The PDK used here is IHP SG13G2 with a modified .lib file: the timing, capacitance and power values were changed, while the .lef, .gds and wire RC files are unchanged. All results below are for the modified .lib, and differ from what the original PDK gives.

**src/rtl/clock_gen_p.sv**
```systemverilog
// Types shared by the transmit clock generator and the receive-side clock recovery.
package clock_gen_p;

  localparam int DEF_RATE_WIDTH  = 16;
  localparam int DEF_DELAY_WIDTH = 4;

  typedef logic [DEF_RATE_WIDTH-1:0]  half_rate_t;
  typedef logic [DEF_DELAY_WIDTH-1:0] tx_delay_t;

  typedef enum logic [1:0] {
    IDLE = 2'd0,
    RUN  = 2'd1,
    STOP = 2'd2
  } gen_state_e;

  typedef struct packed {
    half_rate_t high;
    half_rate_t low;
    tx_delay_t  delay;
  } rate_cfg_s;

endpackage

```
**src/rtl/common_p.sv**
```systemverilog
// Shared clock-domain bundle used across the link datapath blocks.
package common_p;

  typedef struct packed {
    logic clk;
    logic rst_n;
  } clk_dom_s;

endpackage

```
**src/rtl/half_period_counter.sv**
```systemverilog
// Down-counter for one half period; flags the terminal count and the preempt point.
module half_period_counter #(
  parameter int RATE_WIDTH  = 16,
  parameter int DELAY_WIDTH = 4
) (
  input  logic                   clk_i,
  input  logic                   rst_ni,
  input  logic                   reload_i,
  input  logic [RATE_WIDTH-1:0]  load_val_i,
  input  logic                   dec_i,
  input  logic [DELAY_WIDTH-1:0] delay_i,
  output logic                   at_zero_o,
  output logic                   at_delay_o
);

  logic [RATE_WIDTH-1:0] cnt_q, cnt_d;

  // Saturates at zero rather than wrapping.
  always_comb begin
    cnt_d = cnt_q;
    if (reload_i) begin
      cnt_d = load_val_i;
    end else if (dec_i && (cnt_q != '0)) begin
      cnt_d = cnt_q - RATE_WIDTH'(1);
    end
  end

  always_ff @(posedge clk_i or negedge rst_ni) begin
    if (!rst_ni) begin
      cnt_q <= '0;
    end else begin
      cnt_q <= cnt_d;
    end
  end

  assign at_zero_o  = (cnt_q == '0);
  assign at_delay_o = (cnt_q == RATE_WIDTH'(delay_i));

endmodule

```
**src/rtl/preemptive_clock_gen.sv**
```systemverilog
// Transmit clock generator with programmable half periods and edge strobes
// issued a programmable number of cycles ahead of each generated edge.
module preemptive_clock_gen
  import clock_gen_p::*;
#(
  parameter int   RATE_WIDTH  = DEF_RATE_WIDTH,
  parameter int   DELAY_WIDTH = DEF_DELAY_WIDTH,
  parameter logic IDLE_LEVEL  = 1'b1
) (
  input  common_p::clk_dom_s     sys_dom_i,
  input  logic                   enable_i,
  input  logic [RATE_WIDTH-1:0]  high_half_rate_i,
  input  logic [RATE_WIDTH-1:0]  low_half_rate_i,
  input  logic [DELAY_WIDTH-1:0] tx_delay_i,
  input  logic                   config_update_i,
  output logic                   clk_o,
  output logic                   rise_o,
  output logic                   fall_o,
  output logic                   preempt_rise_o,
  output logic                   preempt_fall_o,
  output logic                   busy_o,
  output logic                   config_err_o
);

  function automatic logic [RATE_WIDTH-1:0] clamp_rate(input logic [RATE_WIDTH-1:0] r);
    return (r == '0) ? RATE_WIDTH'(1) : r;
  endfunction

  logic clk, rst_n;
  assign clk   = sys_dom_i.clk;
  assign rst_n = sys_dom_i.rst_n;

  gen_state_e state_q, state_d;
  logic clk_q, clk_d;
  logic rise_q, rise_d, fall_q, fall_d;
  logic prise_q, prise_d, pfall_q, pfall_d;
  logic pend_q, pend_d;
  logic err_q, err_d;
  logic init_q;

  logic [RATE_WIDTH-1:0]  sh_high_q, sh_low_q;
  logic [DELAY_WIDTH-1:0] sh_dly_q;
  logic [RATE_WIDTH-1:0]  act_rate_q, act_rate_d;
  logic [DELAY_WIDTH-1:0] act_dly_q, act_dly_d;

  logic                   cfg_sel;
  logic [RATE_WIDTH-1:0]  cfg_high, cfg_low, start_rate, next_rate;
  logic [DELAY_WIDTH-1:0] cfg_dly;
  logic                   reload, dec, act_upd, stopping, preempt_ok;
  logic [RATE_WIDTH-1:0]  load_val;
  logic                   at_zero, at_delay;

  // An update coinciding with a reload is bypassed straight into that reload.
  assign cfg_sel    = config_update_i || !init_q;
  assign cfg_high   = cfg_sel ? high_half_rate_i : sh_high_q;
  assign cfg_low    = cfg_sel ? low_half_rate_i  : sh_low_q;
  assign cfg_dly    = cfg_sel ? tx_delay_i       : sh_dly_q;
  assign start_rate = clamp_rate(IDLE_LEVEL ? cfg_high : cfg_low);
  assign next_rate  = clamp_rate(clk_q ? cfg_low : cfg_high);

  assign stopping   = (state_q == STOP) || ((state_q == RUN) && !enable_i);
  assign preempt_ok = at_delay && !pend_q && (RATE_WIDTH'(act_dly_q) < act_rate_q);

  half_period_counter #(
    .RATE_WIDTH (RATE_WIDTH),
    .DELAY_WIDTH(DELAY_WIDTH)
  ) u_cnt (
    .clk_i     (clk),
    .rst_ni    (rst_n),
    .reload_i  (reload),
    .load_val_i(load_val),
    .dec_i     (dec),
    .delay_i   (act_dly_q),
    .at_zero_o (at_zero),
    .at_delay_o(at_delay)
  );

  always_comb begin
    state_d    = state_q;
    clk_d      = clk_q;
    rise_d     = 1'b0;
    fall_d     = 1'b0;
    prise_d    = 1'b0;
    pfall_d    = 1'b0;
    pend_d     = pend_q;
    err_d      = err_q;
    reload     = 1'b0;
    dec        = 1'b0;
    load_val   = '0;
    act_upd    = 1'b0;
    act_rate_d = act_rate_q;
    act_dly_d  = act_dly_q;

    case (state_q)
      IDLE: begin
        clk_d  = IDLE_LEVEL;
        pend_d = 1'b0;
        if (enable_i) begin
          state_d    = RUN;
          reload     = 1'b1;
          load_val   = RATE_WIDTH'(cfg_dly);
          act_upd    = 1'b1;
          act_rate_d = start_rate;
          act_dly_d  = cfg_dly;
        end
      end
      default: begin
        // At idle level with no preempt out yet, nothing is owed downstream.
        if (stopping && (clk_q == IDLE_LEVEL) && !pend_q) begin
          state_d = IDLE;
        end else begin
          state_d = stopping ? STOP : RUN;
          dec     = 1'b1;
          if (preempt_ok) begin
            pfall_d = clk_q;
            prise_d = !clk_q;
            pend_d  = 1'b1;
          end
          if (at_zero) begin
            clk_d      = !clk_q;
            rise_d     = !clk_q;
            fall_d     = clk_q;
            pend_d     = 1'b0;
            reload     = 1'b1;
            load_val   = next_rate - RATE_WIDTH'(1);
            act_upd    = 1'b1;
            act_rate_d = next_rate;
            act_dly_d  = cfg_dly;
          end
        end
      end
    endcase

    if (act_upd && (RATE_WIDTH'(act_dly_d) >= act_rate_d)) begin
      err_d = 1'b1;
    end
  end

  always_ff @(posedge clk or negedge rst_n) begin
    if (!rst_n) begin
      state_q <= IDLE;
      clk_q   <= IDLE_LEVEL;
      rise_q  <= 1'b0;
      fall_q  <= 1'b0;
      prise_q <= 1'b0;
      pfall_q <= 1'b0;
      pend_q  <= 1'b0;
      err_q   <= 1'b0;
      init_q  <= 1'b0;
    end else begin
      state_q <= state_d;
      clk_q   <= clk_d;
      rise_q  <= rise_d;
      fall_q  <= fall_d;
      prise_q <= prise_d;
      pfall_q <= pfall_d;
      pend_q  <= pend_d;
      err_q   <= err_d;
      init_q  <= 1'b1;
    end
  end

  always_ff @(posedge clk) begin
    if (cfg_sel) begin
      sh_high_q <= high_half_rate_i;
      sh_low_q  <= low_half_rate_i;
      sh_dly_q  <= tx_delay_i;
    end
    act_rate_q <= act_rate_d;
    act_dly_q  <= act_dly_d;
  end

  assign clk_o          = clk_q;
  assign rise_o         = rise_q;
  assign fall_o         = fall_q;
  assign preempt_rise_o = prise_q;
  assign preempt_fall_o = pfall_q;
  assign busy_o         = (state_q != IDLE);
  assign config_err_o   = err_q;

endmodule
```
**config.mk**
```make
export PLATFORM = ihp-sg13g2
export DESIGN_NAME = preemptive_clock_gen
export DESIGN_NICKNAME = d
export VERILOG_FILES = /design/src/rtl/clock_gen_p.sv /design/src/rtl/common_p.sv /design/src/rtl/half_period_counter.sv /design/src/rtl/preemptive_clock_gen.sv
export SDC_FILE = /design/constraint.sdc
export NUM_CORES = 1
export LEC_CHECK = 0
export BUFFER_PORTS_ARGS = -buffer_cell sg13g2_buf_2
export CORE_UTILIZATION = 59
export CTS_CLUSTER_DIAMETER = 40
export CTS_CLUSTER_SIZE = 6
export DETAILED_ROUTE_END_ITERATION = 8
export LIB_FILES = /design/modified/sg13g2_stdcell_typ_1p20V_25C.lib
export PLACE_DENSITY = 0.82
export SLEW_MARGIN = 25
export SYNTH_ARGS = -nofsm -noshare
export SYNTH_HDL_FRONTEND = slang
export SYNTH_SLANG_ARGS = --single-unit
```
**constraint.sdc**
```tcl
create_clock -name sys_dom_i -period 3.4 [get_ports sys_dom_i]
set_clock_uncertainty 0.2 [all_clocks]
set_input_delay 0.17 -clock sys_dom_i [delete_from_list [all_inputs] [get_ports sys_dom_i]]
set_output_delay 0.17 -clock sys_dom_i [all_outputs]
set_load 0.01 [all_outputs]
```
**ihp-sg13g2_excerpts/config.mk**
```make
# From ihp-sg13g2/config.mk (excerpt)
# The design's config.mk overrides what is set with ?=.
export DONT_USE_CELLS += \
sg13g2_lgcp_1 \
sg13g2_sighold \
sg13g2_slgcp_1 \
sg13g2_dfrbp_2
export IO_PLACER_V ?= Metal2
export IO_PLACER_H ?= Metal3
export MIN_ROUTING_LAYER    ?= Metal2
export MAX_ROUTING_LAYER    ?= Metal5
```
**ihp-sg13g2_excerpts/tech.lef**
```lef
# From ihp-sg13g2/lef/sg13g2_tech.lef (excerpt)
LAYER Metal2
  TYPE ROUTING ;
  DIRECTION VERTICAL ;
  PITCH 0.48 ;
  WIDTH 0.20 ;
END Metal2
LAYER Metal3
  TYPE ROUTING ;
  DIRECTION HORIZONTAL ;
  PITCH 0.42 ;
  WIDTH 0.20 ;
END Metal3
LAYER Metal4
  TYPE ROUTING ;
  DIRECTION VERTICAL ;
  PITCH 0.48 ;
  WIDTH 0.20 ;
END Metal4
LAYER Metal5
  TYPE ROUTING ;
  DIRECTION HORIZONTAL ;
  PITCH 0.42 ;
  WIDTH 0.20 ;
END Metal5
# From ihp-sg13g2/lef/sg13g2_stdcell.lef (excerpt)
SITE CoreSite
  CLASS CORE ;
  SIZE 0.48 BY 3.78 ;
END CoreSite
```
**ihp-sg13g2_excerpts/setRC.tcl**
```tcl
# From ihp-sg13g2/setRC.tcl (excerpt)
# kohm/um and pF/um, for estimates until the routed wires are extracted.
set_layer_rc -layer Metal2 -resistance 2.53519E-03 -capacitance 1.69121E-04
set_layer_rc -layer Metal3 -resistance 1.54329E-03 -capacitance 1.82832E-04
set_layer_rc -layer Metal4 -resistance 6.31424E-04 -capacitance 1.66454E-04
set_layer_rc -layer Metal5 -resistance 6.84051E-04 -capacitance 8.57431E-05
set_wire_rc -signal -resistance 2.07259E-03 -capacitance 1.73072E-04
set_wire_rc -clock -resistance 2.48603E-03 -capacitance 1.44812E-04
```
**ihp-sg13g2_excerpts/modified/cells.lib**
```liberty
/* modified .lib (not the original values) */
/* Excerpt of the modified library that the flow read. It holds, for a selection of cell families,
   the type with the most instances after synthesis (run 1). It also covers part of the worst setup
   path after synthesis (run 1). Some of that path's arcs have their delay table, with only the
   index points near the path's slews and loads. The other tables are samples, cut to their first
   index points. Everything else is left out. */
/* /design/modified/sg13g2_stdcell_typ_1p20V_25C.lib (modified) */
library (sg13g2_stdcell_typ_1p20V_25C) {
  delay_model : table_lookup;
  capacitive_load_unit (1,pf);
  leakage_power_unit : "1pW";
  time_unit : "1ns";
  voltage_unit : "1V";
  nom_voltage : 1.2;
  power_lut_template (POWER_7x7ds1) {
    variable_1 : input_transition_time;
    variable_2 : total_output_net_capacitance;
  }
  lu_table_template (TIMING_DELAY_7x7ds1) {
    variable_1 : input_net_transition;
    variable_2 : total_output_net_capacitance;
  }
  power_lut_template (passive_POWER_7x1ds1) {
    variable_1 : input_transition_time;
  }
  cell (sg13g2_a21oi_2) {
    area : 14.5152;
    pin (Y) {
      direction : "output";
      function : "!((A1*A2)+B1)";
      timing () {
        related_pin : "A1";
        timing_sense : negative_unate;
        timing_type : combinational;
        cell_fall (TIMING_DELAY_7x7ds1) {
          index_1 ("0.0186, 0.0966, 0.174");
          index_2 ("0.001, 0.0468, 0.078");
          values ( \
            "0.0678577, 0.251223, 0.371911", \
            "0.119801, 0.330241, 0.451796", \
            "0.151651, 0.399479, 0.528034" \
          );
        }
      }
    }
    pin (A1) {
      direction : "input";
      capacitance : 0.00703378;
    }
    pin (A2) {
      direction : "input";
      capacitance : 0.00735714;
    }
    pin (B1) {
      direction : "input";
      capacitance : 0.00682453;
    }
  }
  cell (sg13g2_a22oi_1) {
    area : 10.8486;
    cell_leakage_power : 118.035;
    pin (Y) {
      direction : "output";
      function : "!((A1*A2)+(B1*B2))";
    }
    pin (A1) {
      direction : "input";
      capacitance : 0.00375537;
    }
    pin (A2) {
      direction : "input";
      capacitance : 0.00374578;
    }
    pin (B1) {
      direction : "input";
      capacitance : 0.00367582;
    }
    pin (B2) {
      direction : "input";
      capacitance : 0.00364862;
    }
  }
  cell (sg13g2_and2_1) {
    area : 9.072;
    cell_leakage_power : 163.756;
    pin (X) {
      direction : "output";
      function : "(A*B)";
    }
    pin (A) {
      direction : "input";
      capacitance : 0.00244086;
    }
    pin (B) {
      direction : "input";
      capacitance : 0.00243468;
    }
  }
  cell (sg13g2_and4_1) {
    area : 14.5152;
    pin (X) {
      direction : "output";
      function : "(A*B*C*D)";
      timing () {
        related_pin : "C";
        timing_sense : positive_unate;
        timing_type : combinational;
        cell_rise (TIMING_DELAY_7x7ds1) {
          index_1 ("0.174, 0.3294");
          index_2 ("0.001, 0.0234");
          values ( \
            "0.315454, 0.459362", \
            "0.373203, 0.52248" \
          );
        }
      }
    }
    pin (A) {
      direction : "input";
      capacitance : 0.00227498;
    }
    pin (B) {
      direction : "input";
      capacitance : 0.00239596;
    }
    pin (C) {
      direction : "input";
      capacitance : 0.00239154;
    }
    pin (D) {
      direction : "input";
      capacitance : 0.00239918;
    }
  }
  cell (sg13g2_buf_1) {
    area : 7.2576;
    cell_leakage_power : 141.206;
    pin (X) {
      direction : "output";
      function : "A";
    }
    pin (A) {
      direction : "input";
      capacitance : 0.00194652;
    }
  }
  cell (sg13g2_buf_8) {
    area : 23.5872;
    pin (X) {
      direction : "output";
      function : "A";
      timing () {
        related_pin : "A";
        timing_sense : positive_unate;
        timing_type : combinational;
        cell_rise (TIMING_DELAY_7x7ds1) {
          index_1 ("0.0186, 0.0966, 0.174");
          index_2 ("0.001, 0.1872");
          values ( \
            "0.0949797, 0.218809", \
            "0.159253, 0.285081", \
            "0.201069, 0.330235" \
          );
        }
      }
    }
    pin (A) {
      direction : "input";
      capacitance : 0.00736657;
    }
  }
  cell (sg13g2_dfrbpq_1) {
    area : 48.9888;
    cell_leakage_power : 653.46;
    pin (Q) {
      direction : "output";
      function : "IQ";
      timing () {
        related_pin : "CLK";
        timing_sense : non_unate;
        timing_type : rising_edge;
        cell_fall (TIMING_DELAY_7x7ds1) {
          index_1 ("0.0186, 0.0966");
          index_2 ("0.001, 0.0234");
          values ( \
            "0.200571, 0.271853", \
            "0.249462, 0.320909" \
          );
        }
      }
    }
    pin (CLK) {
      direction : "input";
      capacitance : 0.00238192;
      internal_power () {
        rise_power (passive_POWER_7x1ds1) {
          index_1 ("0.0186, 0.0966, 0.174");
          values ( \
            "0.00718042, 0.00692933, 0.00694648" \
          );
        }
      }
    }
    pin (D) {
      direction : "input";
      capacitance : 0.00122087;
    }
    pin (RESET_B) {
      direction : "input";
      capacitance : 0.00437453;
    }
    ff (IQ,IQN) {
      clear : "RESET_B'";
      clocked_on : "CLK";
      next_state : "D";
    }
  }
  cell (sg13g2_inv_1) {
    area : 5.4432;
    cell_leakage_power : 105.215;
    pin (Y) {
      direction : "output";
      function : "!(A)";
      timing () {
        related_pin : "A";
        timing_sense : negative_unate;
        timing_type : combinational;
        cell_rise (TIMING_DELAY_7x7ds1) {
          index_1 ("0.0186, 0.0966, 0.174");
          index_2 ("0.001, 0.0234, 0.039");
          values ( \
            "0.0380447, 0.157059, 0.237053", \
            "0.0736918, 0.235651, 0.318833", \
            "0.0914997, 0.297906, 0.390788" \
          );
        }
      }
    }
    pin (A) {
      direction : "input";
      capacitance : 0.00249468;
    }
  }
  cell (sg13g2_mux2_1) {
    area : 18.144;
    cell_leakage_power : 283.29;
    pin (X) {
      direction : "output";
      function : "(!S*A0)+(S*A1)";
      timing () {
        related_pin : "A0";
        timing_sense : positive_unate;
        timing_type : combinational;
        cell_rise (TIMING_DELAY_7x7ds1) {
          index_1 ("0.0186, 0.0966, 0.174");
          index_2 ("0.001, 0.0234, 0.039");
          values ( \
            "0.111978, 0.212073, 0.27499", \
            "0.162314, 0.262881, 0.325934", \
            "0.196567, 0.2984, 0.361656" \
          );
        }
      }
      internal_power () {
        related_pin : "S";
        rise_power (POWER_7x7ds1) {
          index_1 ("0.0186, 0.0966");
          index_2 ("0.001, 0.0234, 0.039");
          values ( \
            "0.00962138, 0.0100248, 0.010054", \
            "0.00952456, 0.00990753, 0.00996944" \
          );
        }
      }
    }
    pin (A0) {
      direction : "input";
      capacitance : 0.0035591;
    }
    pin (A1) {
      direction : "input";
      capacitance : 0.0036923;
    }
    pin (S) {
      direction : "input";
      capacitance : 0.0064644;
    }
  }
  cell (sg13g2_nand2_1) {
    area : 7.2576;
    cell_leakage_power : 69.0588;
    pin (Y) {
      direction : "output";
      function : "!(A*B)";
      timing () {
        related_pin : "A";
        timing_sense : negative_unate;
        timing_type : combinational;
        cell_rise (TIMING_DELAY_7x7ds1) {
          index_1 ("0.0186, 0.0966");
          index_2 ("0.001, 0.0234, 0.039");
          values ( \
            "0.0243083, 0.0929405, 0.139203", \
            "0.046765, 0.138579, 0.186491" \
          );
        }
      }
    }
    pin (A) {
      direction : "input";
      capacitance : 0.00352083;
    }
    pin (B) {
      direction : "input";
      capacitance : 0.00363331;
    }
  }
  cell (sg13g2_nor2_1) {
    area : 7.2576;
    cell_leakage_power : 68.8265;
    pin (Y) {
      direction : "output";
      function : "!(A+B)";
    }
    pin (A) {
      direction : "input";
      capacitance : 0.00304068;
    }
    pin (B) {
      direction : "input";
      capacitance : 0.00291906;
    }
  }
  cell (sg13g2_nor4_2) {
    area : 21.7728;
    pin (Y) {
      direction : "output";
      function : "!(A+B+C+D)";
      timing () {
        related_pin : "A";
        timing_sense : negative_unate;
        timing_type : combinational;
        cell_rise (TIMING_DELAY_7x7ds1) {
          index_1 ("0.0186, 0.0966");
          index_2 ("0.001, 0.0468, 0.078");
          values ( \
            "0.117876, 0.409281, 0.604724", \
            "0.14486, 0.436847, 0.632992" \
          );
        }
      }
    }
    pin (A) {
      direction : "input";
      capacitance : 0.00575888;
    }
    pin (B) {
      direction : "input";
      capacitance : 0.00571716;
    }
    pin (C) {
      direction : "input";
      capacitance : 0.00567206;
    }
    pin (D) {
      direction : "input";
      capacitance : 0.00553397;
    }
  }
  cell (sg13g2_o21ai_1) {
    area : 9.072;
    cell_leakage_power : 150.702;
    pin (Y) {
      direction : "output";
      function : "!((A1+A2)*B1)";
      timing () {
        related_pin : "A1";
        timing_sense : negative_unate;
        timing_type : combinational;
        cell_rise (TIMING_DELAY_7x7ds1) {
          index_1 ("0.0186, 0.0966, 0.174");
          index_2 ("0.001, 0.0234, 0.039");
          values ( \
            "0.133015, 0.445018, 0.658658", \
            "0.189743, 0.509504, 0.723707", \
            "0.226629, 0.564692, 0.77968" \
          );
        }
      }
      internal_power () {
        related_pin : "B1";
        rise_power (POWER_7x7ds1) {
          index_1 ("0.0186, 0.0966, 0.174");
          index_2 ("0.001, 0.0234");
          values ( \
            "0.0012083, 0.00157471", \
            "0.00109887, 0.00140631", \
            "0.00120466, 0.00130311" \
          );
        }
      }
    }
    pin (A1) {
      direction : "input";
      capacitance : 0.00337155;
    }
    pin (A2) {
      direction : "input";
      capacitance : 0.0033406;
    }
    pin (B1) {
      direction : "input";
      capacitance : 0.00320963;
    }
  }
  cell (sg13g2_or4_1) {
    area : 14.5152;
    cell_leakage_power : 126.591;
    pin (X) {
      direction : "output";
      function : "(A+B+C+D)";
      timing () {
        related_pin : "A";
        timing_sense : positive_unate;
        timing_type : combinational;
        cell_rise (TIMING_DELAY_7x7ds1) {
          index_1 ("0.0186, 0.0966, 0.174");
          index_2 ("0.001, 0.0234");
          values ( \
            "0.10065, 0.204415", \
            "0.164839, 0.268376", \
            "0.209195, 0.314572" \
          );
        }
      }
    }
    pin (A) {
      direction : "input";
      capacitance : 0.00261373;
    }
    pin (B) {
      direction : "input";
      capacitance : 0.00252212;
    }
    pin (C) {
      direction : "input";
      capacitance : 0.00248903;
    }
    pin (D) {
      direction : "input";
      capacitance : 0.00240611;
    }
  }
  cell (sg13g2_tiehi) {
    area : 7.2576;
    cell_leakage_power : 91.1638;
    pin (L_HI) {
      direction : "output";
      function : "1";
    }
  }
  cell (sg13g2_xnor2_1) {
    area : 14.5152;
    cell_leakage_power : 340.842;
    pin (Y) {
      direction : "output";
      function : "!(A^B)";
      timing () {
        related_pin : "A";
        timing_sense : non_unate;
        timing_type : combinational;
        cell_rise (TIMING_DELAY_7x7ds1) {
          index_1 ("0.0186, 0.0966, 0.174");
          index_2 ("0.001, 0.0234, 0.039");
          values ( \
            "0.0739787, 0.253524, 0.375832", \
            "0.111435, 0.297273, 0.420075", \
            "0.134704, 0.335059, 0.458922" \
          );
        }
      }
    }
    pin (A) {
      direction : "input";
      capacitance : 0.00612775;
    }
    pin (B) {
      direction : "input";
      capacitance : 0.00554626;
    }
  }
}
```
The following results are with the modified .lib, not the original.
# Word level (Yosys, flattened, before mapping)
# Cells that the tools add are included.
# W data, S select, Z words.
[totals] reg_bits=82 wordCells=97 input_bits=40
[classes] n_lt_le_gt_ge=2 n_reduce_logical=24 eq_ne=5 n_mux=49 addsub=2
[op_table] cell="$mux W16" count=14
[op_table] cell="$logic_not A16 Y1" count=3
[op_table] cell="$sub A16 B1 Y16 const B" count=2
[op_table] cell="$mux W1" count=25
[op_table] cell="$mux W4" count=6
[op_table] cell="$eq A16 B4 Y1" count=1
[op_table] cell="$ge A4 B16 Y1" count=1
[op_table] cell="$lt A4 B16 Y1" count=1
[op_table] cell="$reduce_bool A16 Y1" count=1
[op_table] cell="$mux W2" count=4
[op_table] cell="$logic_and A1 B1 Y1" count=7
[op_table] cell="$reduce_bool A2 Y1" count=3
[op_table] cell="$logic_not A1 Y1" count=4
[op_table] cell="$reduce_and A2 Y1" count=2
[op_table] cell="$reduce_bool A3 Y1" count=1
[op_table] cell="$eq A2 B1 Y1 const B" count=1
[op_table] cell="$eq A2 B2 Y1 const B" count=1
[op_table] cell="$logic_not A2 Y1" count=1
[op_table] cell="$logic_or A1 B1 Y1" count=2
[op_table] cell="$ne A2 B1 Y1 const B" count=1
[op_table] cell="$ne A2 B2 Y1 const B" count=1

# Longest topological paths before layout
# Gate-level depths: netlist (run 1).
[logic_depth] depth_word=11 depth_mapped=12

# Hierarchy
# A second synthesis (run 1) with hierarchy kept.
[unflattened] hier_cells=503 area_unflattened_um2=8786.1
[by_module_without_submodules] mod="preemptive_clock_gen" cells_each=377 area_per_inst_um2=6874.1 instances=1
[by_module_without_submodules] mod="half_period_counter" cells_each=126 area_per_inst_um2=1912.0 instances=1

# Worst setup path before layout (run 1)
# No wires, ideal clock.
[synth_timing] kind="register to register" startpoint="reg u_cnt.cnt_q[1]" endpoint="reg err_q, in the netlist config_err_o" setup_slack_ns=0.483 t_arrival_ns=2.526 path_buffers=3 setup_ns=0.191 stages_incl_launch_ff=11 t_required_ns=3.009 path_cell_list="dfrbpq_1 buf_8 nor4_2 and4_1 buf_8 a21oi_2 buf_8 a221oi_1 a21o_2 a21oi_2 a22oi_1"
[synth_via] elab_chain_cells=6 elab_cells_between_ends=12 classes_between="order compare: 1; mux: 9; reduce/logical: 2"
[synth_rtl] element="start: declaration" line_no="half_period_counter.sv:16" source="logic [RATE_WIDTH-1:0] cnt_q, cnt_d;"
[synth_rtl] element="start signal: assignment" line_no="half_period_counter.sv:32" source="cnt_q <= cnt_d;"
[synth_rtl] element="$logic_not A16 Y1 (*)" line_no="half_period_counter.sv:36" source="assign at_zero_o = (cnt_q == '0);"
[synth_rtl] element="$mux W4 or $mux W16 (tied branches)" line_no="preemptive_clock_gen.sv:119" source="if (at_zero) begin"
[synth_rtl] element="$mux W4 or $mux W16 (tied branches)" line_no="preemptive_clock_gen.sv:109" source="if (stopping && (clk_q == IDLE_LEVEL) && !pend_q) begin"
[synth_rtl] element="$mux W4 or $mux W16 (tied branches)" line_no="preemptive_clock_gen.sv:94" source="case (state_q)"
[synth_rtl] element="$ge A4 B16 Y1" line_no="preemptive_clock_gen.sv:134" source="if (act_upd && (RATE_WIDTH'(act_dly_d) >= act_rate_d)) begin"
[synth_rtl] element="$logic_and A1 B1 Y1 (*)" line_no="preemptive_clock_gen.sv:134"
[synth_rtl] element="end signal: assignment" line_no="preemptive_clock_gen.sv:158" source="err_q <= err_d;"
[synth_rtl] element="end: declaration" line_no="preemptive_clock_gen.sv:38" source="logic err_q, err_d;"
# Every way passes the cells marked *; elsewhere a longest branch is shown, timed or not.
# A chain may end at the register's enable or synchronous reset.

# Worst setup path in the final report (run 1)
[layout_timing] startpoint="reg clk_q, in the netlist clk_o" endpoint="reg u_cnt.cnt_q[14]"
[layout_via] elab_chain_cells=8 elab_cells_between_ends=16 classes_between="add/sub: 1; mux: 10; reduce/logical: 5"
[layout_rtl] element="start: declaration" line_no="preemptive_clock_gen.sv:34" source="logic clk_q, clk_d;"
[layout_rtl] element="start signal: assignment" line_no="preemptive_clock_gen.sv:152" source="clk_q <= clk_d;"
[layout_rtl] element="$mux W16" line_no="preemptive_clock_gen.sv:59" source="assign next_rate = clamp_rate(clk_q ? cfg_low : cfg_high);"
[layout_rtl] element="$logic_not A16 Y1" line_no="preemptive_clock_gen.sv:26" source="return (r == '0) ? RATE_WIDTH'(1) : r;"
[layout_rtl] element="$mux W16" line_no="preemptive_clock_gen.sv:26"
[layout_rtl] element="$sub A16 B1 Y16" line_no="preemptive_clock_gen.sv:125" source="load_val = next_rate - RATE_WIDTH'(1);"
[layout_rtl] element="$mux W16" line_no="preemptive_clock_gen.sv:119"
[layout_rtl] element="$mux W16" line_no="preemptive_clock_gen.sv:109"
[layout_rtl] element="$mux W16" line_no="preemptive_clock_gen.sv:94"
[layout_rtl] element="$mux W16" line_no="half_period_counter.sv:21" source="if (reload_i) begin"
# Parallel ways exist; a longest one is shown, timed or not.

# Use of the excerpt's cells after synthesis (run 1)
[synth_cells_by_type] cell_type="dfrbpq_1" count=82 area_um2=4017.1
[synth_cells_by_type] cell_type="mux2_1" count=41 area_um2=743.9
[synth_cells_by_type] cell_type="o21ai_1" count=38 area_um2=344.7
[synth_cells_by_type] cell_type="nor2_1" count=24 area_um2=174.2
[synth_cells_by_type] cell_type="inv_1" count=23 area_um2=125.2
[synth_cells_by_type] cell_type="a22oi_1" count=22 area_um2=238.7
[synth_cells_by_type] cell_type="nand2_1" count=21 area_um2=152.4
[synth_cells_by_type] cell_type="and2_1" count=12 area_um2=108.9
[synth_cells_by_type] cell_type="buf_1" count=12 area_um2=87.1
[synth_cells_by_type] cell_type="xnor2_1" count=11 area_um2=159.7
[synth_cells_by_type] cell_type="buf_8" count=4 area_um2=94.3
[synth_cells_by_type] cell_type="a21oi_2" count=4 area_um2=58.1
[synth_cells_by_type] cell_type="nor4_2" count=2 area_um2=43.5
[synth_cells_by_type] cell_type="and4_1" count=2 area_um2=29.0
[synth_cells_by_type] cell_type="or4_1" count=1 area_um2=14.5
[synth_cells_by_type] cell_type="tiehi" count=1 area_um2=7.3
[synth_cells_by_type] cell_type="other types (18)" count=125 area_um2=1803.5
[synth_cells_by_type] cell_type="total" count=425 area_um2=8202.1

# Cell delays on the worst setup path before layout (run 1)
# No wires, ideal clock.
[synth_launch] kind="register to register" launch_clk_at_ns=0.0000
[synth_path_arcs] cell_type="dfrbpq_1" arc="CLK -> Q" edge_in_out="rise -> fall" input_transition_ns=0.0000 fanout=1 output_load_pF=0.0072 cell_delay_ns=0.2088
[synth_path_arcs] cell_type="buf_8" arc="A -> X" edge_in_out="fall -> fall" input_transition_ns=0.0421 fanout=5 output_load_pF=0.0217 cell_delay_ns=0.1387
[synth_path_arcs] cell_type="nor4_2" arc="A -> Y" edge_in_out="fall -> rise" input_transition_ns=0.0417 fanout=6 output_load_pF=0.0193 cell_delay_ns=0.2424
[synth_path_arcs] cell_type="and4_1" arc="C -> X" edge_in_out="rise -> rise" input_transition_ns=0.2366 fanout=1 output_load_pF=0.0075 cell_delay_ns=0.3810
[synth_path_arcs] cell_type="buf_8" arc="A -> X" edge_in_out="rise -> rise" input_transition_ns=0.1003 fanout=7 output_load_pF=0.0257 cell_delay_ns=0.1780
[synth_path_arcs] cell_type="a21oi_2" arc="A2 -> Y" edge_in_out="rise -> fall" input_transition_ns=0.0509 fanout=2 output_load_pF=0.0095 cell_delay_ns=0.1335
[synth_path_arcs] cell_type="buf_8" arc="A -> X" edge_in_out="fall -> fall" input_transition_ns=0.1405 fanout=10 output_load_pF=0.0471 cell_delay_ns=0.2228
[synth_path_arcs] cell_type="a221oi_1" arc="A2 -> Y" edge_in_out="fall -> rise" input_transition_ns=0.0633 fanout=3 output_load_pF=0.0091 cell_delay_ns=0.3912
[synth_path_arcs] cell_type="a21o_2" arc="A2 -> X" edge_in_out="rise -> rise" input_transition_ns=0.3440 fanout=1 output_load_pF=0.0070 cell_delay_ns=0.3796
[synth_path_arcs] cell_type="a21oi_2" arc="A1 -> Y" edge_in_out="rise -> fall" input_transition_ns=0.0755 fanout=1 output_load_pF=0.0036 cell_delay_ns=0.1172
[synth_path_arcs] cell_type="a22oi_1" arc="B2 -> Y" edge_in_out="fall -> rise" input_transition_ns=0.0764 fanout=1 output_load_pF=0.0012 cell_delay_ns=0.1332
[synth_capture] t_arrival_ns=2.5263 t_required_ns=3.0093 setup_slack_ns=0.4830

The following results are with the modified .lib, not the original.
==> results of run 1 <==
area by class of cell:
class | count | share of cell area
clock inverter | 16 | 0.00879
tie | 57 | 0.0401
sequential | 82 | 0.389
inverter | 23 | 0.0121
multi-input combinational | 291 | 0.365
clock buffer | 22 | 0.0450
timing repair buffer | 135 | 0.139
flip-flops by register name, summed over array words and instances (netlist names), 2 cells and up:
signal and cells:
state_q 2, sh_low_q 16, sh_dly_q 4, sh_high_q 16, u_cnt.cnt_q 16, act_rate_q 16, act_dly_q 4
what timing repair did:
item	4_1_cts	5_1_grt
resized for setup	0	11
hold endpoints to repair	41	0
hold buffers	37	0
setup endpoints to repair	0	15
setup buffers	0	13
how the worst max path moves through the flow:
stage	from	slack, ns	cells after the start	end
6_report	clk_o$_DFFE_PN1P_	0.16	10	u_cnt.cnt_q[14]$_DFFE_PN0P_
2_1_floorplan	u_cnt.cnt_q[1]$_DFFE_PN0P_	0.48	10	config_err_o$_DFFE_PN0P_
5_1_grt	init_q$_DFF_PN0_	-0.002	8	u_cnt.cnt_q[0]$_DFFE_PN0P_
3_3_place_gp	config_update_i	0.22	10	u_cnt.cnt_q[15]$_DFFE_PN0P_
3_5_place_dp	config_update_i	0.06	8	u_cnt.cnt_q[0]$_DFFE_PN0P_
4_1_cts	clk_o$_DFFE_PN1P_	0.03	7	u_cnt.cnt_q[0]$_DFFE_PN0P_
cells in the final DEF (no fill, tap or decap), types with 13 or more instances in the layout:
master / synthesis / layout
dfrbpq_1: 82 / 82
tiehi: 1 / 57
buf_2: 8 / 55
mux2_1: 41 / 41
buf_1: 12 / 41
o21ai_1: 38 / 38
inv_1: 23 / 37
dlygate4sd3_1: 0 / 37
nor2_1: 24 / 24
a22oi_1: 22 / 22
nand2_1: 21 / 21
buf_8: 4 / 17
mux4_1: 16 / 16
nor4_1: 15 / 13
a21oi_1: 13 / 13
report_power, final:
part / internal (uW) / switching, uW
logic: 227 / 283
registers: 1030 / 96.7
clock network: 332 / 322
per-stage QoR:
stage	power, uW	worst slack, ns
final	2290	0.164
after global routing	2410	-0.00237
after CTS	2260	0.0343
after detailed placement	1590	0.0604
after global placement	1570	0.216
after floorplan	1480	0.483
cells by family after synthesis:
family	Yosys count	share of synthesized area
other	1	0.000885
muxes	57	0.165
xor gates and xnor gates	17	0.0301
AOI/OAI and AO/OA	97	0.126
and+or+nand+nor	120	0.135
DFF	82	0.490
buffers and inverters	51	0.0533
critical path: stages, from the launching register on:
cell,delay [ns]
dfrbpq_1,0.28
inv_1,0.32
buf_4,0.41
mux4_1,0.32
nor4_2,0.19
buf_1,0.27
nand4_1,0.27
nor3_2,0.23
nor2b_1,0.19
xnor2_1,0.15
o21ai_1,0.21
per-layer routing:
metal	part of all wire	up-vias	track usage
Metal4	0.077	0	0.0105
Metal1	-	1971	-
Metal3	0.41	216	0.149
Metal5	0	-	0
Metal2	0.52	1906	0.268
==> impl_metrics.yaml, run 1 <==
worst_setup_path:
  critPathRequiredTime_ns: 3.59
  start_kind: "flip-flop"
  rr_worst_depth: 10
  regToRegSetupSlack_ns: 0.16
  rr_endpoint: "u_cnt.cnt_q[14]$_DFFE_PN0P_"
  worstSetupPathType: "flip-flop to flip-flop"
  worstPathArrival_ns: 3.42
  crit_fanout: 8
  crit_path_end_kind: "flip-flop"
  r2r-start: "clk_o$_DFFE_PN1P_"
timing:
  period_share: 0.952
  hold_viol: 26
  slew_headroom: 0.799
  worst_pin_slew_ns: 0.504
  fmaxAchievable_mhz: 309
  period_needed_ns: 3.24
  drv_fanout: 1
  setup_viol: 0
  drv_slew: 0
  setup_tns_ns: 0
  finalHoldWorstSlack_ns: -0.271
drt:
  drt_iter0_markers: 331
  drc_errors: 0
  wl_per_cell_um: 27.7
  wl_metal4_um: 1330
  drtAntennaViolNets: 0
  drt_wl_total_um: 17300
  drt_first_pass_iters: 4
  viasPerCell: 6.54
  drt-metal2-wl_um: 8950
  routed-via-count: 4093
  wl_metal3_um: 7050
power_and_ir_drop:
  p_leak_uw: 0.386
  cellPowerDensity_mw_per_mm2: 222
  irDropWorstVdd_v: 0.00402
yosys:
  yosys.area.top_type: "dfrbpq_1"
  ys.flop_type: "dfrbpq_1"
  ys_ff_latch: 82
  syn-cell-area_mm2: 0.00820
  yosysSeqAreaShare: 0.490
  synth.distinct_cells: 34
  synthTopCellsByCount: "82 x dfrbpq_1, 41 x mux2_1, 38 x o21ai_1"
  post-synth-top-count-cell: "dfrbpq_1"
  synthCells: 425
  ys_warn_count: 1
  yosysTopAreaCellShare: 0.490
  synth.area.top_cells: "dfrbpq_1 49%, mux2_1 9.1%, mux4_1 7.4%"
  syn_area_per_cell_um2: 19.3
global_routing:
  grt_antenna_before_repair: 0
  grt_pass1_wl_um: 26800
  grt_max_degree: 17
  grt_pass1_vias: 4017
  overflow: 0
  grt_usage: 0.103
placed_design:
  place.detailed.hpwl_um: 12100
  portBuffers: 45
  place_inst: 538
  gp_congestion: 0.497
  placedInstanceArea_mm2: 0.00901
floorplanning:
  die-area_mm2: 0.0234
  initial_core_util: 0.615
  dieHeight_um: 153
  nWellTaps: 0
  core_mm2: 0.0133
  io_pins: 47
  core.rowCount: 30
  die_w_um: 153
layout:
  final_area_mm2: 0.0103
  final-seq-area_mm2: 0.00402
  final_layout_size_suffix_gt1_frac: 0.150
  fin_util: 0.774
  fin_nets: 652
  multi_input_area_mm2: 0.00377
  fill_cells: 490
  synthToLayoutAreaGrowth_pct: 25.8
  finalNonFillerCells: 626
  diodes: 0
clock_network:
  clock_latency_ns: 0.58
  cts_tree: "built"
  clk_pin_slew_worst_paths_ns: 0.07
outcome:
  outcome: "finished, violations left"
  violations: "negative hold slack, max-fanout violations"
job:
  drv_cap: 0
worst_hold_path:
  hp-class: "clock port to async pin"
Note: power is estimated with default switching activity, not from simulation.
==> run 2, diff against run 1 <==
CELL_PAD_IN_SITES_DETAIL_PLACEMENT = 1   (was not set)
CELL_PAD_IN_SITES_GLOBAL_PLACEMENT = 2   (was not set)
CORE_UTILIZATION = 42   (was 59)
PLACE_DENSITY = not set   (was 0.82)
PLACE_DENSITY_LB_ADDON = 0.1   (was not set)
The following results are with the modified .lib, not the original.
==> impl_metrics.yaml, run 2 (synthesis results as in run 1) <==
placed_design:
  gp_congestion: 0.530
  portBuffers: 45
  place.detailed.hpwl_um: 14700
worst_setup_path:
  critPathRequiredTime_ns: 3.53
  crit_path_end_kind: "flip-flop"
  crit_fanout: 8
  cp_cell_sequence: "inv_1 > buf_4 > mux4_1 > nor4_2 > and4_1 > a21oi_2 > buf_2 > nand2b_1 > nand3_1 > a22oi_1"
  worstSetupPathType: "flip-flop to flip-flop"
  worstPathArrival_ns: 3.33
  path_buf_inv: 3
  crit_path_top_delay_cell: "and4_1"
  start_kind: "flip-flop"
  slowest_delay_ns: 0.44
  crit_family: "simple AND/OR/NAND/NOR gates"
timing:
  worst_pin_slew_ns: 0.478
  hold_viol: 26
  setup_viol: 0
  slew_headroom: 0.810
  drv_slew: 0
  setup_tns_ns: 0
  period_needed_ns: 3.20
  fmaxAchievable_mhz: 313
  finalHoldWorstSlack_ns: -0.319
  period_share: 0.940
  rsz0062_at_grt: "yes"
  drv_fanout: 1
power_and_ir_drop:
  p_leak_uw: 0.776
  irDropWorstVdd_v: 0.00475
  cellPowerDensity_mw_per_mm2: 251
worst_hold_path:
  hp-class: "clock port to async pin"
drt:
  viasPerCell: 6.23
  drt_iter0_markers: 308
  wl_per_cell_um: 30.9
  wl_metal4_um: 605
  drt_wl_total_um: 19700
  routed-via-count: 3961
  drtAntennaViolNets: 0
  drc_errors: 0
  wl_metal3_um: 7920
  drt-metal2-wl_um: 11200
  drt_first_pass_iters: 4
layout:
  diodes: 0
  synthToLayoutAreaGrowth_pct: 32.1
  final_layout_size_suffix_gt1_frac: 0.153
  final_common_cell: "dfrbpq_1"
  final_cell_mix: "82 x dfrbpq_1, 57 x tiehi, 53 x buf_2, 49 x buf_1, 41 x mux2_1"
  fin_nets: 662
clock_network:
  cts_tree: "built"
  clock_latency_ns: 0.52
  clk_pin_slew_worst_paths_ns: 0.05
global_routing:
  grt_pass1_wl_um: 30200
  overflow: 0
  grt_usage: 0.0920
  grt_max_degree: 17
  grt_pass1_vias: 4133
  grt_antenna_before_repair: 0
floorplanning:
  io_pins: 47
  die_w_um: 175
  core.rowCount: 36
  core_mm2: 0.0189
  die-area_mm2: 0.0305
  nWellTaps: 0
  dieHeight_um: 175
  initial_core_util: 0.433
outcome:
  violations: "negative hold slack, max-fanout violations"
  outcome: "finished, violations left"
job:
  drv_cap: 0
[run 2: changes by cell type in the layout (fill, tap and decap cells not counted), sizes merged]
cell / previous run / this run
buf: 120 / 130
[run 2: final cells by class]
cell class | count | area, um^2
clock inverter | 16 | 90.7
tie | 57 | 414
sequential | 82 | 4020
inverter | 23 | 125
clock buffer | 22 | 867
multi-input combinational | 291 | 3770
fill | 1193 | 8110
timing repair buffer | 145 | 1550
[run 2: power breakdown]
group          internal, uW  total [uW]  switching [uW]
combinational           234         531             298
sequential             1030        1130            98.8
clock                   648        1060             406
[run 2: final timing paths]
| path | end | cells past startpoint | slack (ns) | start |
|---|---|---|---|---|
| worst max-delay path | config_err_o$_DFFE_PN0P_ | 10 | 0.20 | clk_o$_DFFE_PN1P_ |
| worst min-delay path | u_cnt.cnt_q[11]$_DFFE_PN0P_ | 2 | -0.32 | sys_dom_i[0] |
| worst max register to register | config_err_o$_DFFE_PN0P_ | 10 | 0.20 | clk_o$_DFFE_PN1P_ |
| worst min register to register | preempt_fall_o$_DFF_PN0_ | 1 | 0.24 | clk_o$_DFFE_PN1P_ |
| max in group asynchronous | config_err_o$_DFFE_PN0P_ | 2 | 3.27 | sys_dom_i[0] |
| min in group sys_dom_i | sh_high_q[1]$_DFF_P_ | 3 | 0.08 | config_update_i |
[run 2: timing repair]
action | CTS | global route
resized for setup | 1 | 17
endpoints found under the hold margin | 37 | 0
setup buffers | 0 | 6
cloned | 0 | 0
pin swaps | 0 | 7
hold buffers | 37 | 0
setup endpoints to repair | 1 | 15
[run 2: routing by layer]
| layer | share of wire | GRT usage | up-vias |
|---|---|---|---|
| Metal3 | 0.40 | 0.127 | 94 |
| Metal5 | 0 | 0 | - |
| Metal4 | 0.031 | 0.00119 | 0 |
| Metal2 | 0.57 | 0.255 | 1876 |
| Metal1 | - | - | 1991 |
[run 2: worst register-to-register path, stage delays in order (launching register included)]
cell and delay (ns):
dfrbpq_1 0.29, inv_1 0.25, buf_4 0.37, mux4_1 0.29, nor4_2 0.30, and4_1 0.44, a21oi_2 0.23, buf_2 0.26
nand2b_1 0.16, nand3_1 0.08, a22oi_1 0.13
[run 2: stage by stage]
stage,area [um^2],std cells,total power [uW],util,worst slack (ns)
2_1_floorplan,8610,481,1480,-,0.483
4_1_cts,10700,630,2700,0.565,0.0139
3_5_place_dp,9130,555,1620,0.482,-0.0593
3_3_place_gp,9130,555,1610,0.482,-0.0490
5_1_grt,10800,636,2860,0.572,-0.0104
6_report,10800,636,2710,0.572,0.203
==> run 3, diff against run 2 <==
ABC_AREA = 1   (was not set)
CORE_MARGIN = 22   (was not set)
CORE_UTILIZATION = 39   (was 42)
The following results are with the modified .lib, not the original.
==> impl_metrics.yaml, run 3 <==
worst_setup_path:
  r2r-start: "init_q$_DFF_PN0_"
  start_kind: "flip-flop"
  rr_endpoint: "u_cnt.cnt_q[8]$_DFFE_PN0P_"
  crit_fanout: 6
  crit_path_end_kind: "flip-flop"
  crit_path_top_delay_cell: "dlygate4sd3_1"
  slowest_delay_ns: 0.66
  critPathRequiredTime_ns: 3.58
  regToRegSetupSlack_ns: 0.33
  worstPathArrival_ns: 3.26
  crit_top_cell: "nand2_2"
  worstSetupPathType: "flip-flop to flip-flop"
  rr_worst_depth: 15
  cp_cell_sequence: "inv_4 > nor2_2 > nor2b_2 > dlygate4sd3_1 > nor2_2 > nand2_2 > nand2_2 > nand2_2 > nor3_2 > nand3_1 > nand3b_1 > xnor2_1 > nor2_1 > nor3_2 > nor2_1"
placed_design:
  portBuffers: 45
  place.detailed.hpwl_um: 17600
  gp_congestion: 0.504
  place_inst: 773
floorplanning:
  initial_core_util: 0.396
  die-area_mm2: 0.0388
  core_mm2: 0.0231
  io_pins: 47
  nWellTaps: 0
  core.rowCount: 40
  dieHeight_um: 197
  die_w_um: 197
timing:
  hold_viol: 26
  drv_fanout: 1
  worst_pin_slew_ns: 0.483
  rsz0062_at_grt: "no"
  setup_viol: 0
  slew_headroom: 0.807
  period_needed_ns: 3.07
  finalHoldWorstSlack_ns: -0.321
  drv_slew: 0
  setup_tns_ns: 0
  fmaxAchievable_mhz: 325
  period_share: 0.904
layout:
  fin_nets: 879
  finalNonFillerCells: 853
  synthToLayoutAreaGrowth_pct: 24.6
  final_common_cell: "nand2_1"
  diodes: 0
  final_cell_mix: "153 x nand2_1, 89 x nor2_1, 82 x dfrbpq_1, 66 x inv_1, 57 x tiehi"
  final_layout_size_suffix_gt1_frac: 0.164
  fin_util: 0.493
power_and_ir_drop:
  cellPowerDensity_mw_per_mm2: 284
  irDropWorstVdd_v: 0.00500
  p_leak_uw: 1.06
drt:
  drt_wl_total_um: 22300
  routed-via-count: 4598
  wl_metal4_um: 463
  wl_metal3_um: 9920
  drtAntennaViolNets: 0
  viasPerCell: 5.39
  drc_errors: 0
  drt-metal2-wl_um: 11900
  wl_per_cell_um: 26.1
  drt_iter0_markers: 184
  drt_first_pass_iters: 4
global_routing:
  grt_antenna_before_repair: 0
  grt_usage: 0.0829
  grt_max_degree: 17
  grt_pass1_vias: 5057
  overflow: 0
  grt_pass1_wl_um: 35300
yosys:
  yosys.area.top_type: "dfrbpq_1"
  yosysSeqAreaShare: 0.439
  ys_warn_count: 1
  synth.area.top_cells: "dfrbpq_1 44%, nand2_1 12%, nor2_1 7.1%"
  synth.distinct_cells: 32
  yosysTopAreaCellShare: 0.439
  syn_area_per_cell_um2: 13.9
  synthCells: 657
  synthTopCellsByCount: "153 x nand2_1, 89 x nor2_1, 82 x dfrbpq_1"
  ys.flop_type: "dfrbpq_1"
  syn-cell-area_mm2: 0.00914
  ys_ff_latch: 82
  post-synth-top-count-cell: "nand2_1"
clock_network:
  clk_pin_slew_worst_paths_ns: 0.06
  clock_latency_ns: 0.53
  postCtsSetupRepairBufs: 0
  cts_tree: "built"
job:
  drv_cap: 0
worst_hold_path:
  hp-class: "clock port to async pin"
outcome:
  violations: "negative hold slack, max-fanout violations"
  outcome: "finished, violations left"
## run 3: area by class of cell
cell class                 count  area (um^2)
inverter                      64          388
tie                           57          414
sequential                    82         4020
clock inverter                16         90.7
multi-input combinational    485         4220
fill                        1678        11700
timing repair buffer         127         1390
clock buffer                  22          867
## run 3: worst max-delay path by stage
| stage | start | endpoint | slack [ns] |
|---|---|---|---|
| 2_1_floorplan | init_q$_DFF_PN0_ | u_cnt.cnt_q[10]$_DFFE_PN0P_ | 1.10 |
| 3_3_place_gp | init_q$_DFF_PN0_ | u_cnt.cnt_q[8]$_DFFE_PN0P_ | 0.37 |
| 3_5_place_dp | init_q$_DFF_PN0_ | u_cnt.cnt_q[8]$_DFFE_PN0P_ | 0.33 |
| 4_1_cts | init_q$_DFF_PN0_ | u_cnt.cnt_q[8]$_DFFE_PN0P_ | 0.29 |
| 5_1_grt | u_cnt.cnt_q[6]$_DFFE_PN0P_ | config_err_o$_DFFE_PN0P_ | 0.02 |
| 6_report | init_q$_DFF_PN0_ | u_cnt.cnt_q[8]$_DFFE_PN0P_ | 0.33 |
## run 3: cell families after synthesis
family,after synthesis,share of synthesized area
and+or+nand+nor,431,0.401
buffers and inverters,89,0.0977
DFF,82,0.439
other,1,0.000794
xor gates and xnor gates,8,0.0127
AOI/OAI and AO/OA,46,0.0482
## run 3: what timing repair did
item / 4_1_cts / 5_1_grt
endpoints found under the hold margin: 39 / 0
setup endpoints to repair: 0 / 0
hold buffers: 42 / 0
resized for setup: 0 / 0
## run 3: critical path, delay by kind of cell, from the launching register on
family / cells / cell delay [ns]
xor gates and xnor gates: 1 / 0.25
buffers and inverters: 2 / 0.75
and+or+nand+nor: 12 / 1.39
DFF: 1 / 0.37
## run 3: through the flow
| step | setup slack (ns) | instance area, um^2 | power (uW) |
|---|---|---|---|
| global route | 0.0191 | 11400 | 3470 |
| detailed placement | 0.331 | 9750 | 2170 |
| CTS | 0.294 | 11400 | 3270 |
| finish | 0.328 | 11400 | 3240 |
| global placement | 0.372 | 9740 | 2160 |
| floorplan | 1.10 | 9550 | 1910 |
## run 3: per-layer routing
| metal | track usage | part of all wire | vias up |
|---|---|---|---|
| Metal1 | - | - | 2477 |
| Metal2 | 0.206 | 0.53 | 2063 |
| Metal3 | 0.133 | 0.44 | 58 |
| Metal4 | 0.000690 | 0.021 | 0 |
| Metal5 | 0 | 0 | - |
## run 3: where the power goes
group          switching (uW)  internal (uW)  total (uW)
Clock                     410            649        1060
Sequential                126           1120        1240
Combinational             609            326         935
Total                    1140           2090        3240
